$ cat src/rtl/pc_fetch_ctrl.sv
`default_nettype none
// ============================================================================
// Module   : pc_fetch_ctrl
// Purpose  : Program-counter / instruction-fetch controller. Issues one
//            instruction-memory read per PC, registers the returned word,
//            presents it downstream until it retires, then advances the PC
//            sequentially or to a branch target. A misaligned redirect
//            parks the block in an absorbing error state until reset.
// Revision : 1.0 - initial release
// ============================================================================
module pc_fetch_ctrl #(
  parameter logic [31:0] RESET_PC = 32'h0000_0000
) (
  input  logic        clk,
  input  logic        rst_n,
  input  logic [31:0] PCTarget,
  input  logic        PCSrc,
  input  logic        Stall,
  output logic        IMemReq,
  output logic [31:0] IMemAddr,
  input  logic        IMemReady,
  input  logic [31:0] IMemRdata,
  output logic [31:0] Instr,
  output logic        InstrValid,
  output logic [31:0] PC,
  output logic [31:0] PCPlus4,
  output logic        MisalignErr
);

  typedef enum logic [1:0] {
    S_IDLE  = 2'd0,
    S_FETCH = 2'd1,
    S_HOLD  = 2'd2,
    S_ERROR = 2'd3
  } state_t;

  state_t      r_state;
  logic [31:0] r_pc;
  logic [31:0] r_instr;
  logic        r_req;
  logic        r_valid;
  logic        r_misalign;

  logic [31:0] w_pc_plus4;
  logic [31:0] w_next_pc;
  logic        w_bad_redirect;

  // Sequential successor wraps naturally at 2^32.
  assign w_pc_plus4     = r_pc + 32'd4;
  assign w_next_pc      = PCSrc ? PCTarget : w_pc_plus4;
  // Only a taken redirect can produce a misaligned PC; PC+4 keeps alignment.
  assign w_bad_redirect = PCSrc && (PCTarget[1:0] != 2'b00);

  // Fetch FSM with registered request/valid/error outputs. The PC moves only
  // on a retire in HOLD, where no memory request is outstanding.
  always_ff @(posedge clk or negedge rst_n) begin
    if (!rst_n) begin
      r_state    <= S_IDLE;
      r_pc       <= RESET_PC;
      r_instr    <= 32'd0;
      r_req      <= 1'b0;
      r_valid    <= 1'b0;
      r_misalign <= 1'b0;
    end else begin
      case (r_state)
        S_IDLE: begin
          r_req   <= 1'b1;
          r_state <= S_FETCH;
        end
        S_FETCH: begin
          // Wait as long as memory needs; address stays put meanwhile.
          if (IMemReady) begin
            r_instr <= IMemRdata;
            r_valid <= 1'b1;
            r_req   <= 1'b0;
            r_state <= S_HOLD;
          end
        end
        S_HOLD: begin
          // Stall freezes everything; PCSrc/PCTarget matter only on retire.
          if (!Stall) begin
            r_valid <= 1'b0;
            if (w_bad_redirect) begin
              r_misalign <= 1'b1;
              r_req      <= 1'b0;
              r_state    <= S_ERROR;
            end else begin
              r_pc    <= w_next_pc;
              r_req   <= 1'b1;
              r_state <= S_FETCH;
            end
          end
        end
        S_ERROR: begin
          // Absorbing: only reset leaves this state.
          r_req   <= 1'b0;
          r_valid <= 1'b0;
        end
        default: begin
          r_req   <= 1'b0;
          r_valid <= 1'b0;
          r_state <= S_IDLE;
        end
      endcase
    end
  end

  assign IMemReq     = r_req;
  assign IMemAddr    = r_pc;
  assign Instr       = r_instr;
  assign InstrValid  = r_valid;
  assign PC          = r_pc;
  assign PCPlus4     = w_pc_plus4;
  assign MisalignErr = r_misalign;

endmodule
`default_nettype wire

$ cat config.mk
export PLATFORM = ihp-sg13g2
export DESIGN_NAME = pc_fetch_ctrl
export DESIGN_NICKNAME = d
export VERILOG_FILES = /design/src/rtl/pc_fetch_ctrl.sv
export SDC_FILE = /design/constraint.sdc
export NUM_CORES = 1
export LEC_CHECK = 0
export BUFFER_PORTS_ARGS = -buffer_cell sg13g2_buf_4
export CORE_MARGIN = 35
export CORE_UTILIZATION = 45
export DETAILED_ROUTE_END_ITERATION = 12
export GPL_TIMING_DRIVEN = 0
export PLACE_DENSITY = 0.75
export SKIP_LAST_GASP = 1
export SYNTH_ARGS = -nofsm -noshare
export SYNTH_HDL_FRONTEND = slang
export SYNTH_SLANG_ARGS = --single-unit
$ cat constraint.sdc
create_clock -name clk -period 1.55 [get_ports clk]
set_input_delay 0.31 -clock clk [delete_from_list [all_inputs] [get_ports clk]]
set_output_delay 0.31 -clock clk [all_outputs]
set_load 0.01 [all_outputs]
# Word level (Yosys, flattened, before mapping)
# Index checks and enable logic that the tools add are counted.
[totals]
reg_bits = 69
in_bits = 69
out_inout_bits = 131
wordCells = 37
[classes]
addsub = 1
n_eq_ne = 5
muxes = 12
bitwise = 2
n_reduce_logical = 11
[op_table]
columns = ["operator", "n"]
rows = [
  ["32-bit by 3-bit adder with 32-bit output (second input constant)", 1],
  ["32-bit 2-to-1 mux", 1],
  ["3-bit AND reduction", 4],
  ["2-bit 2-to-1 mux", 3],
  ["2-bit case mux with 3 select lines", 1],
  ["3-bit nonzero test", 2],
  ["1-bit 2-to-1 mux", 5],
  ["2-bit == test (second input constant)", 2],
  ["2-bit != test (second input constant)", 2],
  ["1-bit case mux with 4 select lines", 1],
  ["2-bit AND reduction", 2],
  ["1-bit case mux with 3 select lines", 1],
  ["2-bit by 1-bit == test with 1-bit output (second input constant)", 1],
  ["2-bit zero test", 1],
  ["1-bit NOT", 2],
  ["2-bit nonzero test", 1],
  ["1-bit logical AND", 1],
]

# Longest topological paths before layout
[depth]
word_depth = 5
depth_mapped = 8
ltp_nobuf = 4

# Worst setup path before layout
# OpenSTA, ideal clock, no wires.
[synth_path]
path_type = "register -> output"
startpoint = "reg r_pc[5] (netlist: IMemAddr[5])"
endpoint = "out PCPlus4[26]"
arrival_time_ns = 1.132
t_required_ns = 1.240
setup_slack_ns = 0.108
stages_incl_launch_ff = 8
path_buffers = 3
cell_sequence = "dfrbpq_1 -> buf_8 -> nand4_1 -> or3_2 -> buf_4 -> buf_2 -> nor2_1 -> xor2_1"
[synth_between]
elab_chain_cells = 1
[synth_lines]
columns = ["item", "line_no", "text"]
rows = [
  ["start, declared", "38", "logic [31:0] r_pc;"],
  ["start signal, assigned", "88", "r_pc <= w_next_pc;"],
  ["32-bit by 3-bit adder with 32-bit output", "49", "assign w_pc_plus4 = r_pc + 32'd4;"],
  ["end, declared", "26", "output logic [31:0] PCPlus4,"],
]
# No other way between the ends.

# Worst setup path in the final report
[layout_path]
startpoint = "reg r_pc[8] (netlist: IMemAddr[8])"
endpoint = "out PCPlus4[30]"
# The elaborated chain is that of the path after synthesis.

==> flow_summary.ini <==
[status]
status = finished, violations left
violations = fanout limit, setup timing

[power]
vdd_drop_max_uv = 14500
p_leak_nw = 355
power.density_nw_per_um2 = 718
power_mw = 9.02

[synth]
synth_common_cells = 69 x dfrbpq_1, 62 x buf_1, 34 x mux2_1
syn_area_per_cell_um2 = 16.2
syn_area_um2 = 7680
synthFlopType = dfrbpq_1
ys_seq_area_frac = 0.440
yosysUniqueCellTypes = 32
synthTopCellsByArea = dfrbpq_1 44%, mux2_1 8.0%, buf_1 5.9%, xnor2_1 4.3%, nand3_1 3.7%
yosys.area.top_type = dfrbpq_1
synth_top_area_share = 0.440
ys_warn_count = 1
synth.most_common_cell = dfrbpq_1
synth_cells = 474
ys_seq_elements = 69
syn_nets = 543

[detailed_routing]
firstDrtPassIters = 4
antenna_left = 0
drtIter0Drc = 376
drc = 0
vias = 5285
wl_um = 29800
vias_per_cell = 6.24
wl_per_cell_um = 35.2

[critical_path]
r2r-end = IMemAddr[12]$_DFFE_PN0P_
cp.required_ns = 1.24
arrival_ns = 1.51
crit_end = PCPlus4[30]
max_stage_delay_ns = 0.20
startpoint = IMemAddr[8]$_DFFE_PN0P_
critPathTopFamily = buffers and inverters
path_max_fanout = 5
path_class = reg -> out
slowest_stage = dfrbpq_2
ff2ff_path_depth = 11
cp_num_buf_inv = 5
timing.rr.start = IMemAddr[2]$_DFFE_PN0P_
path_cells = nand3_1, buf_2, buf_8, buf_4, nor4_2, buf_2, nand2_2, xnor2_1, buf_4
reg2reg_slack_ns = 0.11
start_kind = flop
path_depth = 9
critPathCaptureType = output port

[cts]
clock_path_buffers = 2
clk_latency_ns = 0.33
cts_root_buffer = buf_4
cts_made_buffers = 17
clkTransAtPathRegs_ns = 0.04
cts_tree = built
cts-htree-levels = 4
hold_buffers = 0
clock_sinks = 69

[floorplanning]
core_um2 = 16300
die-area_um2 = 40300
dieWidth_um = 201
start_util = 0.472
die_h_um = 201
ios = 200
well_tap_count = 0
rows = 33

[timing]
fin_crit_sh = 1.18
final-hold-violation-count = 0
fmax_mhz = 548
rsz0062_at_grt = true
fin_ws_ns = -0.274
fin_skew_ns = 0.0121
period_minus_slack_ns = 1.82
drv_fanout = 1
final-max-slew-violation-count = 0
relSlewSlack = 0.884
tightest_slew_ns = 0.290
setup_viol = 25
fin_tns_setup_ns = -4.19

[run]
maxCapViolations = 0

[global_route]
grt_pass1_wl_um = 41200
grt-ovfl-total = 0
grt_pass1_vias = 5103
grt_usage = 0.0943
grt_max_degree = 17
grt_antenna_before_repair = 0

[min_path]
worstHoldPathType = in -> reg

[place]
gp_congestion = 0.601
hpwl_um = 21700
port_buffers = 199
placed_area_um2 = 10900

[finish]
final_cell_area_um2 = 12600
final_nets = 907
drive_above_1_share = 0.372
antenna_cells = 0
syn_to_final_growth_pct = 63.6
post-route-util = 0.772
per-stage QoR:
stage / hold WS [ns] / worst slack [ns] / std cells
after floorplan: 0.297 / 0.108 / 474
after detailed placement: 0.299 / -0.597 / 718
after CTS: 0.142 / -0.285 / 835
final: 0.156 / -0.274 / 847
after global routing: 0.131 / -0.323 / 847
after global placement: 0.291 / -0.228 / 673
final cells by class:
class / instances / area, µm²
repair buffers: 365 / 4390
plain buffers: 68 / 622
inverters: 19 / 105
flip-flops and latches: 69 / 3420
multi-input cells: 298 / 3570
fillers: 670 / 3720
clock buffers: 17 / 392
clock inverters: 11 / 59.9
per-layer routing:
metal   routed length, µm  share of wire  track usage
Metal3              13400           0.45        0.152
Metal5                 84         0.0028            0
Metal4               2570          0.086      0.00935
Metal2              13700           0.46        0.224
worst register-to-register path, delay by kind of cell (launching register included):
| family | cells | stage delay, ns |
|---|---|---|
| buffers and inverters | 7 | 0.52 |
| and+or+nand+nor | 2 | 0.39 |
| DFF | 1 | 0.19 |
| muxes | 1 | 0.12 |
| AOI/OAI and AO/OA | 1 | 0.09 |
cells in the final DEF (no fill, tap or decap), types with 13 or more instances in the layout:
master / count
buf_4: 203
buf_1: 192
dfrbpq_1: 45
mux2_1: 34
nand3_1: 31
inv_1: 29
buf_8: 29
o21ai_1: 26
dfrbpq_2: 24
xnor2_1: 23
a22oi_1: 23
nand4_1: 22
buf_2: 22
nand2_1: 16
a21oi_1: 14
nor4_1: 13
registers in the layout, indices dropped and copies added, names as in the netlist:
signal	flops
r_state	2
IMemAddr	32
MisalignErr	1
InstrValid	1
Instr	32
IMemReq	1
worst min-delay path by stage:
stage                                  from                      end  slack, ns  depth (start not counted)
floorplan            InstrValid$_DFFE_PN0P_   InstrValid$_DFFE_PN0P_       0.30                          2
global placement     InstrValid$_DFFE_PN0P_   InstrValid$_DFFE_PN0P_       0.29                          2
detailed placement  IMemAddr[1]$_DFFE_PN0P_  IMemAddr[1]$_DFFE_PN0P_       0.30                          1
CTS                             PCTarget[3]  IMemAddr[3]$_DFFE_PN0P_       0.14                          3
global route                  IMemRdata[20]    Instr[20]$_DFFE_PN0P_       0.13                          2
finish                          PCTarget[3]  IMemAddr[3]$_DFFE_PN0P_       0.16                          3
what timing repair did:
item / in CTS / in global routing
resized for setup: 104 / 28
pin swaps: 35 / 37
endpoints found under the setup margin: 46 / 37
setup buffers: 105 / 43
where the power goes:
part           internal (mW)  total, mW  switching (mW)
Sequential              3.28       3.59           0.307
Clock                  0.798       1.35           0.548
Combinational           2.28       4.09            1.81
cell families after synthesis:
| group | after synthesis | share of synthesized area |
|---|---|---|
| compound gates | 72 | 0.0951 |
| xor+xnor | 29 | 0.0548 |
| buf+inv | 107 | 0.115 |
| flops | 69 | 0.440 |
| mux | 34 | 0.0803 |
| simple gates | 163 | 0.215 |
No activity file was read; power rests on OpenSTA's default activity.
